### src/rtl/load_store_unit.sv
// RV32I data-memory access stage: runs one req/ack bus transaction per load/store,
// stalls the core until it completes, and returns an extended load result or an exception.
module load_store_unit #(
    parameter int unsigned TIMEOUT = 255
) (
    input  logic        clk,
    input  logic        rst_n,
    input  logic        mem_enable,
    input  logic        mem_rw_mode,
    input  logic [2:0]  mem_func,
    input  logic [31:0] addr,
    input  logic [31:0] wdata,
    output logic        stall,
    output logic [31:0] rdata,
    output logic        rdata_valid,
    output logic        exc,
    output logic [1:0]  exc_cause,
    output logic        bus_req,
    output logic        bus_we,
    output logic [31:0] bus_addr,
    output logic [3:0]  bus_be,
    output logic [31:0] bus_wdata,
    input  logic        bus_ack,
    input  logic        bus_err,
    input  logic [31:0] bus_rdata
);

    localparam int unsigned    CW       = (TIMEOUT > 0) ? $clog2(TIMEOUT + 1) : 1;
    localparam logic [CW-1:0]  CNT_LAST = CW'(TIMEOUT - 1);

    typedef enum logic [1:0] {
        IDLE,
        BUSY,
        DONE
    } state_t;

    typedef enum logic [1:0] {
        CAUSE_NONE    = 2'b00,
        CAUSE_ALIGN   = 2'b01,
        CAUSE_BUS     = 2'b10,
        CAUSE_TIMEOUT = 2'b11
    } cause_t;

    state_t        state;
    state_t        state_next;
    cause_t        cause_next;
    logic          start;
    logic          finish;
    logic          access_legal;
    logic          timeout_hit;
    logic [3:0]    be_calc;
    logic [31:0]   wdata_calc;
    logic [31:0]   load_ext;
    logic [7:0]    byte_sel;
    logic [15:0]   half_sel;
    logic [2:0]    func_q;
    logic [1:0]    lane_q;
    logic [CW-1:0] cnt;

    // Legality: funct3 must exist for the direction, and the address aligned to the access size.
    always_comb begin
        access_legal = 1'b0;
        case (mem_func)
            3'b000:         access_legal = 1'b1;
            3'b001:         access_legal = ~addr[0];
            3'b010:         access_legal = (addr[1:0] == 2'b00);
            3'b100:         access_legal = ~mem_rw_mode;
            3'b101:         access_legal = ~mem_rw_mode & ~addr[0];
            default:        access_legal = 1'b0;
        endcase
    end

    always_comb begin
        be_calc    = 4'b1111;
        wdata_calc = wdata;
        case (mem_func[1:0])
            2'b00: begin
                be_calc    = 4'b0001 << addr[1:0];
                wdata_calc = {4{wdata[7:0]}};
            end
            2'b01: begin
                be_calc    = addr[1] ? 4'b1100 : 4'b0011;
                wdata_calc = {2{wdata[15:0]}};
            end
            default: begin
                be_calc    = 4'b1111;
                wdata_calc = wdata;
            end
        endcase
    end

    always_comb begin
        byte_sel = bus_rdata[{lane_q, 3'b000} +: 8];
        half_sel = lane_q[1] ? bus_rdata[31:16] : bus_rdata[15:0];
        case (func_q)
            3'b000:  load_ext = {{24{byte_sel[7]}}, byte_sel};
            3'b001:  load_ext = {{16{half_sel[15]}}, half_sel};
            3'b100:  load_ext = {24'h000000, byte_sel};
            3'b101:  load_ext = {16'h0000, half_sel};
            default: load_ext = bus_rdata;
        endcase
    end

    // Fires on the BUSY cycle whose increment would bring the counter to TIMEOUT.
    assign timeout_hit = (TIMEOUT != 0) && (cnt == CNT_LAST);

    always_ff @(posedge clk or negedge rst_n) begin
        if (!rst_n) begin
            state <= IDLE;
        end else begin
            state <= state_next;
        end
    end

    always_comb begin
        state_next = state;
        start      = 1'b0;
        finish     = 1'b0;
        cause_next = CAUSE_NONE;
        case (state)
            IDLE: begin
                if (mem_enable) begin
                    if (access_legal) begin
                        state_next = BUSY;
                        start      = 1'b1;
                    end else begin
                        state_next = DONE;
                        finish     = 1'b1;
                        cause_next = CAUSE_ALIGN;
                    end
                end
            end
            BUSY: begin
                if (bus_ack) begin
                    state_next = DONE;
                    finish     = 1'b1;
                    cause_next = bus_err ? CAUSE_BUS : CAUSE_NONE;
                end else if (timeout_hit) begin
                    state_next = DONE;
                    finish     = 1'b1;
                    cause_next = CAUSE_TIMEOUT;
                end
            end
            DONE: begin
                state_next = IDLE;
            end
            default: begin
                state_next = IDLE;
            end
        endcase
    end

    assign stall = (state == BUSY) || ((state == IDLE) && mem_enable);

    always_ff @(posedge clk or negedge rst_n) begin
        if (!rst_n) begin
            bus_req     <= 1'b0;
            bus_we      <= 1'b0;
            bus_addr    <= '0;
            bus_be      <= '0;
            bus_wdata   <= '0;
            func_q      <= '0;
            lane_q      <= '0;
            rdata       <= '0;
            rdata_valid <= 1'b0;
            exc         <= 1'b0;
            exc_cause   <= CAUSE_NONE;
        end else begin
            if (start) begin
                bus_req   <= 1'b1;
                bus_we    <= mem_rw_mode;
                bus_addr  <= {addr[31:2], 2'b00};
                bus_be    <= be_calc;
                bus_wdata <= wdata_calc;
                func_q    <= mem_func;
                lane_q    <= addr[1:0];
            end
            if (finish) begin
                bus_req     <= 1'b0;
                exc         <= (cause_next != CAUSE_NONE);
                exc_cause   <= cause_next;
                rdata_valid <= (state == BUSY) && !bus_we && (cause_next == CAUSE_NONE);
                if ((state == BUSY) && !bus_we && (cause_next == CAUSE_NONE)) begin
                    rdata <= load_ext;
                end
            end else if (state == DONE) begin
                exc         <= 1'b0;
                exc_cause   <= CAUSE_NONE;
                rdata_valid <= 1'b0;
            end
        end
    end

    always_ff @(posedge clk or negedge rst_n) begin
        if (!rst_n) begin
            cnt <= '0;
        end else if (start) begin
            cnt <= '0;
        end else if ((state == BUSY) && !bus_ack && (cnt != '1)) begin
            cnt <= cnt + CW'(1);
        end
    end

endmodule

### config.mk
export PLATFORM = asap7
export DESIGN_NAME = load_store_unit
export DESIGN_NICKNAME = d
export VERILOG_FILES = /design/src/rtl/load_store_unit.sv
export SDC_FILE = /design/constraint.sdc
export NUM_CORES = 1
export LEC_CHECK = 0
export BUFFER_PORTS_ARGS = -buffer_cell BUFx4_ASAP7_75t_R
export CAP_MARGIN = 20
export CORE_ASPECT_RATIO = 2
export CORE_MARGIN = 0.75
export CORE_UTILIZATION = 40
export CORNER = TC
export DETAILED_ROUTE_END_ITERATION = 8
export PLACE_DENSITY = 0.64
export SLEW_MARGIN = 20
export SYNTH_ARGS = -nofsm -noshare
export SYNTH_HDL_FRONTEND = slang
export SYNTH_SLANG_ARGS = --single-unit
### constraint.sdc
# times in ps, capacitances in fF
create_clock -name clk -period 790 [get_ports clk]
set_clock_uncertainty 10 [all_clocks]
set_input_delay 39.5 -clock clk [delete_from_list [all_inputs] [get_ports clk]]
set_output_delay 39.5 -clock clk [all_outputs]
set_load 0.5 [all_outputs]
==> key figures, run 1 <==
Run status
  – Status: complete, no violations

Worst setup path
  – CP top delay family: simple AND/OR/NAND/NOR gates
  – Crit path capture type: flop
  – Worst path slowest cell: NAND2x1
  – FF-to-FF Start: func_q[0]
  – Reg-to-reg endpoint: rdata[17]
  – Data arrival, critical path: roughly 480 ps
  – Crit start category: primary input
  – CP Max Fanout: 57
  – FF-to-FF setup slack: 415 ps
  – Max incr delay on CP: roughly 110 ps
  – Critical-path cell list: BUFx4 > AO221x1 > NAND2x2 > NAND2x1 > BUFx6f > AOI21x1
  – CP bufs+invs: 2
  – R2R depth: 5
  – WP data required: between 800 and 900 ps
  – CP Class: in2reg

Drt
  – Detailed Route Iter0 Violations: between 150 and 200
  – Drt first pass iters: 4
  – Via count: between 7000 and 8000
  – Vias/cell: ~6.1
  – Wire length per cell: around 2 microns
  – Final WL: around 2500 microns
  – Final ANT Viol Nets: 0
  – # DRC: 0

Timing
  – Worst Tran Pin Value: between 150 and 200 ps
  – Worst hold slack: between 2 and 3 ps
  – Final max-slew violation count: 0
  – Aggregate negative setup slack: 0 ps
  – Final min period: between 400 and 500 ps
  – RSZ-0062 raised after global routing: false
  – Fmax achieved: 2250 MHz
  – Final Hold Viols: 0
  – Slew margin rel.: between 30% and 40%
  – Period utilization: 56.3%
  – Final setup fails: 0

Floorplan
  – Die Y: between 20 and 25 microns
  – Die area: roughly 280 sq um
  – Die Wd: between 10 and 15 microns
  – Initial Util: 40.7%
  – Core ar.: 229 sq um
  – Io pins: approximately 210
  – Number of cell rows: between 70 and 80

Clock network
  – CTS tree: done
  – Clock sink count: approximately 120
  – Clock root buffer: BUFx8
  – Worst skew pair latency: 80 ps
  – PostCTS Resize Cnt: 0
  – Longest Clk Path Bufs: 2
  – CTS clk-pin slew, worst paths: between 10 and 15 ps
  – Htree depth: 4
  – CTS Buf Count: 17
  – Post-CTS setup buffer count: 0

Run
  – Max_cap viols: 0

Synth
  – YS warnings: 1
  – Mapped Area: 93.3 sq um
  – Library cells used by synthesis: 30
  – Flops & latches, synth: around 120
  – Avg Cell Area, Syn: between 0.1 and 0.15 sq um
  – Synthesized instance count: slightly below 700
  – Sequential cell area fraction in the yosys report: 48.4%

Min path
  – Worst hold-check path type: in2reg
  – Hold Path Depth: 4
  – Worst Min Path Start: wdata[14]
  – Worst hold path endpoint: bus_wdata[14]

Pwr
  – Static Leakage: 102 nW
  – Peak supply drop: approximately 4.2 mV
  – PwrDens: ~6700 nW/um^2

Final layout
  – Register area: ~45 sq um
  – Filler cells: ~1300
  – Synthesis-to-layout area growth: 44.3%
  – ANT cells: 0
  – Share of layout cells above drive strength 1: between 40% and 50%
  – Core Util, Final: between 50% and 60%
  – Multi-input gate area: around 39 sq um
  – Post-route cell area: roughly 130 sq um
  – Layout net count: between 1000 and 1500

Placed design
  – Input/output buffers: 209
  – Global placement routability congestion: approximately 0.57
  – Detailed Place HPWL: between 1500 and 2000 microns
  – DP Area: 121 sq um

Global route
  – GRT overflow: 0
  – Via count of the first global-routing pass: between 7000 and 8000
  – First-pass GRT wire length: just under 4000 microns
  – Largest net degree at the start of global routing: 59
  – GRT Total Usage: between 10% and 20%
==> cells in the final DEF, fill, tap and decap left out, drive strengths merged <==
| cell | netlist | final |
|---|---|---|
| NAND3 | 1 | 1 |
| AOI22 | 16 | 16 |
| AND4 | 1 | 1 |
| XOR2 | 2 | 2 |
| AOI21 | 36 | 36 |
| AO221 | 1 | 1 |
| DFFASRHQN | 119 | 119 |
| OR2 | 20 | 20 |
| OR3 | 9 | 9 |
| INV | 129 | 138 |
| OR5 | 3 | 3 |
| OAI21 | 7 | 7 |
| OR4 | 8 | 8 |
| BUF | 44 | 323 |
| OA31 | 1 | 1 |
| NAND2 | 51 | 51 |
| AO21 | 87 | 87 |
| OA211 | 35 | 35 |
| AND5 | 1 | 1 |
| AND2 | 23 | 23 |
| AND3 | 53 | 53 |
| OA21 | 29 | 29 |
| TIELO | 1 | 2 |
| NOR2 | 10 | 10 |
| TIEHI | 1 | 119 |
==> power by group <==
part	leakage, nW	switching, mW	internal [mW]
Clock	10.6	0.0895	0.170
Combinational	70.2	0.140	0.202
Sequential	20.8	0.0410	0.260
==> area by class of cell <==
type	instances	area share [%]
Sequential cell	119	33.5
Multi-Input combinational cell	394	28.8
Timing Repair Buffer	300	20.9
Clock buffer	23	4.64
Inverter	129	4.19
Tie cell	121	3.93
Tap cell	158	3.42
Clock inverter	9	0.574
==> flip-flops by register name (all words and copies together), names as in the netlist, 2 cells and up <==
signal	flops
func_q	3
bus_be	4
lane_q	2
rdata	32
bus_addr	30
cnt	8
exc_cause	2
state	2
bus_wdata	32
==> worst max path at each step <==
stage	from	end	slack [ps]	cells after the start
6_report	mem_func[1]	bus_wdata[16]	345	6
5_1_grt	mem_func[1]	bus_wdata[8]	339	6
4_1_cts	mem_func[1]	bus_wdata[8]	375	6
3_5_place_dp	mem_func[1]	bus_wdata[16]	299	6
3_3_place_gp	mem_func[1]	bus_wdata[19]	304	6
2_1_floorplan	func_q[0]	rdata[20]	489	7
==> metrics by stage <==
| stage | power (mW) | std cells | setup WS (ps) |
|---|---|---|---|
| floorplan | 0.492 | 807 | 489 |
| global placement | 0.639 | 1136 | 304 |
| detailed placement | 0.641 | 1136 | 299 |
| CTS | 0.909 | 1253 | 375 |
| global route | 0.934 | 1253 | 339 |
| finish | 0.903 | 1253 | 345 |
==> synth_stat cells (all sizes together) <==
| library cell | number | area share (%) |
|---|---|---|
| OR2 | 20 | 1.9 |
| OAI21 | 7 | 0.88 |
| OR5 | 3 | 0.38 |
| AND3 | 53 | 5.0 |
| AOI22 | 16 | 2.5 |
| TIELO | 1 | 0.047 |
| TIEHI | 1 | 0.047 |
| AO221 | 1 | 0.16 |
| DFFASRHQN | 119 | 48 |
| AND4 | 1 | 0.11 |
| OR3 | 9 | 0.84 |
| AOI21 | 36 | 4.5 |
| OA31 | 1 | 0.23 |
| INV | 129 | 6.0 |
| XOR2 | 2 | 0.34 |
| OA21 | 29 | 3.2 |
| NOR2 | 10 | 0.94 |
| AND5 | 1 | 0.13 |
| BUF | 44 | 3.9 |
| NAND3 | 1 | 0.17 |
| NAND2 | 51 | 4.8 |
| OR4 | 8 | 0.88 |
| OA211 | 35 | 4.4 |
| AND2 | 23 | 2.2 |
| AO21 | 87 | 8.2 |
==> routing by layer <==
layer	up-vias	part of all wire (%)	wire length (microns)	track usage (%)
M7	-	0	0	0
M6	0	0	0	0
M5	2	4.2	105	3.76
M4	123	8.2	205	3.60
M3	450	56	1390	24.9
M2	4144	32	801	20.9
M1	2926	-	-	-
==> tightest hold or removal path: cells and delay by family <==
kind / cells / cell delay, ps
buf+inv: 1 / 23
simple gates: 1 / 11
compound gates: 2 / 31
==> logic make-up after synthesis <==
family	Yosys count	synth area share [%]
AOI/OAI and AO/OA	212	24.0
xor gates and xnor gates	2	0.344
buffers and inverters	173	9.94
DFF	119	48.4
other	2	0.0938
and+or+nand+nor	180	17.3
==> repair_timing <==
item / in CTS / in global routing
hold buffers: 85 / 0
setup endpoints to repair: 0 / 0
hold endpoints to repair: 134 / 0
Power figures use the tool's default switching activity.
==> run 2, diff against run 1 <==
Clock period 790 ps to 410 ps, I/O delays scaled along.
==> run 2 against run 1 <==
Setup slack lost 290 ps; clock power grew 100%; first-iteration DRC count shrank 21%; sequential share of layout area shrank 2.2 points; routed wire length grew 4.8%; register-to-register slack lost 340 ps; non-clock buffer count grew 116; critical path depth shrank 2; count of clock-buffer cells in the layout grew 5; cell count grew 9.3%; sequential power grew 91%; global-route usage grew 0.58 points; critical path type is now reg2out; largest cell class unchanged.
==> key figures, run 2 (synthesized netlist as in run 1, its figures left out) <==
Run status
  – Status: complete, no violations (unchanged)

Global route
  – GRT overflow: 0 (unchanged)
  – First-pass GRT wire length: 4110 microns (was 3860 microns)
  – GRT Total Usage: 11.6% (was 11.0%)
  – Largest net degree at the start of global routing: 71 (was 59)
  – Via count of the first global-routing pass: 8101 (was 7386)

Timing
  – Slew margin rel.: 49.6% (was 37.8%)
  – Fmax achieved: around 2800 MHz
  – Worst hold slack: 0.137 ps (was 2.56 ps)
  – Fin worst setup slack: 52.8 ps (was 345 ps)
  – Final Hold Viols: 0 (unchanged)
  – Aggregate negative setup slack: 0 ps (unchanged)
  – Final max-slew violation count: 0 (unchanged)
  – Period utilization: roughly 87%
  – Worst Tran Pin Value: 161 ps (was 199 ps)
  – Final min period: around 360 ps
  – RSZ-0062 raised after global routing: false (unchanged)
  – Final setup fails: 0 (unchanged)

Floorplan
  – Io pins: 212 (unchanged)
  – Die Wd: 12.3 microns (unchanged)
  – Die area: 284 sq um (unchanged)
  – Initial Util: 40.7% (unchanged)
  – Die Y: 23.1 microns (unchanged)
  – Number of cell rows: 79 (unchanged)
  – Core ar.: 229 sq um (unchanged)

Final layout
  – Most frequent cells in the layout: 209 x BUFx4, 197 x BUFx2, 129 x INVx1, 119 x DFFASRHQNx1, 119 x TIEHIx1 (was 209 x BUFx4, 129 x INVx1, 119 x DFFASRHQNx1, 119 x TIEHIx1)
  – Layout net count: 1303 (was 1187)
  – Biggest regs: bus_wdata (32), rdata (32), bus_addr (30) (unchanged)
  – Share of layout cells above drive strength 1: 46.2% (was 40.5%)
  – Core Util, Final: 62.8% (was 58.7%)
  – Commonest non-fill, non-tap cell in the layout: BUFx4 (unchanged)
  – Post-route cell area: 144 sq um (was 135 sq um)
  – ANT cells: 0 (unchanged)
  – Synthesis-to-layout area growth: 54.2% (was 44.3%)
  – Finished Layout Cells: 1369 (was 1253)

Run
  – Max_cap viols: 0 (unchanged)

Worst setup path
  – CP bufs+invs: 2 (unchanged)
  – Max incr delay on CP: 70 ps (was 110 ps)
  – CP Class: reg2out (was in2reg)
  – Critical-path cell list: AND3x1 > BUFx6f > AO21x1 > BUFx4 (was BUFx4 > AO221x1 > NAND2x2 > NAND2x1 > BUFx6f > AOI21x1)
  – WP data required: 380 ps (was 825 ps)
  – Crit start category: flop (was primary input)
  – Crit path capture type: output pin (was flop)
  – Data arrival, critical path: 327 ps (was 479 ps)
  – Worst path slowest cell: DFFASRHQNx1 (was NAND2x1)
  – FF-to-FF setup slack: 75 ps (was 415 ps)
  – CP top delay family: buffers and inverters (was simple AND/OR/NAND/NOR gates)
  – CP Max Fanout: 41 (was 57)

Pwr
  – Static Leakage: 111 nW (was 102 nW)
  – PwrDens: 12500 nW/um^2 (was 6710 nW/um^2)
  – Tot Pwr: 1.79 mW (was 903 uW)
  – Peak supply drop: 7.16 mV (was 4.19 mV)

Drt
  – Via count: 8237 (was 7645)
  – Detailed Route Iter0 Violations: 120 (was 152)
  – # DRC: 0 (unchanged)
  – Final ANT Viol Nets: 0 (unchanged)
  – Vias/cell: 6.02 (was 6.10)
  – Wire length per cell: 1.92 microns (was 2.00 microns)
  – Final WL: 2630 microns (was 2510 microns)
  – Drt first pass iters: 4 (unchanged)

Clock network
  – CTS clk-pin slew, worst paths: 11 ps (was 12 ps)
  – CTS Buf Count: 17 (unchanged)
  – Clock sink count: 119 (unchanged)
  – Htree depth: 4 (unchanged)
  – CTS tree: done (unchanged)
  – Longest Clk Path Bufs: 2 (unchanged)
  – Clock root buffer: BUFx8 (unchanged)
  – Worst skew pair latency: 78 ps (was 80 ps)

Min path
  – Worst hold-check path type: in2async (was in2reg)

Placed design
  – # placed instances: 1141 (was 1136)
  – Input/output buffers: 209 (unchanged)
  – Global placement routability congestion: 0.559 (was 0.567)
  – DP Area: 122 sq um (was 121 sq um)
  – Detailed Place HPWL: 1880 microns (was 1860 microns)
  – Dpl ws: 81.5 ps (was 299 ps)
run 2: changes by cell type in the layout (fill, tap and decap cells not counted), sizes merged:
cell,change
INV,-5
BUF,+121
run 2: worst register-to-register path: stages, from the launching register on:
cell	delay, ps
DFFASRHQNx1	104
NAND2x1	24
OA211x2	45
OR4x1	39
OA21x2	56
AOI22x1	32
run 2: worst paths after layout:
check                      cells after the start             to    startpoint
max                                            4          stall      state[1]
min in group clk                               5  bus_wdata[17]      wdata[1]
max reg2reg                                    5      rdata[27]     lane_q[1]
min reg2reg                                    1   exc_cause[1]  exc_cause[1]
max in group asynchronous                      5   bus_addr[28]         rst_n
min                                            5         cnt[2]         rst_n
run 2: cell type report:
cell class	instances	area, sq um
Clock buffer	28	7.14
Clock inverter	4	0.306
Fill cell	1254	85.4
Inverter	129	5.64
Multi-Input combinational cell	394	38.8
Sequential cell	119	45.1
Tap cell	158	4.61
Tie cell	121	5.29
Timing Repair Buffer	416	36.9
run 2: repair_timing:
action / 4_1_cts / 5_1_grt
hold buffers: 196 / 0
setup buffers: 0 / 0
endpoints found under the hold margin: 173 / 0
run 2: layer usage:
| metal | GRT usage (%) | wire length, microns | vias up |
|---|---|---|---|
| M7 | 0 | 0 | - |
| M6 | 0 | 0 | 0 |
| M5 | 3.98 | 113 | 0 |
| M4 | 3.26 | 209 | 120 |
| M3 | 27.5 | 1500 | 485 |
| M2 | 20.8 | 804 | 4474 |
| M1 | - | - | 3158 |
run 2: power breakdown:
part / internal (mW) / switching (mW) / leakage, nW
Combinational: 0.410 / 0.277 / 79.3
Clock: 0.364 / 0.164 / 11.3
Sequential: 0.501 / 0.0751 / 20.8
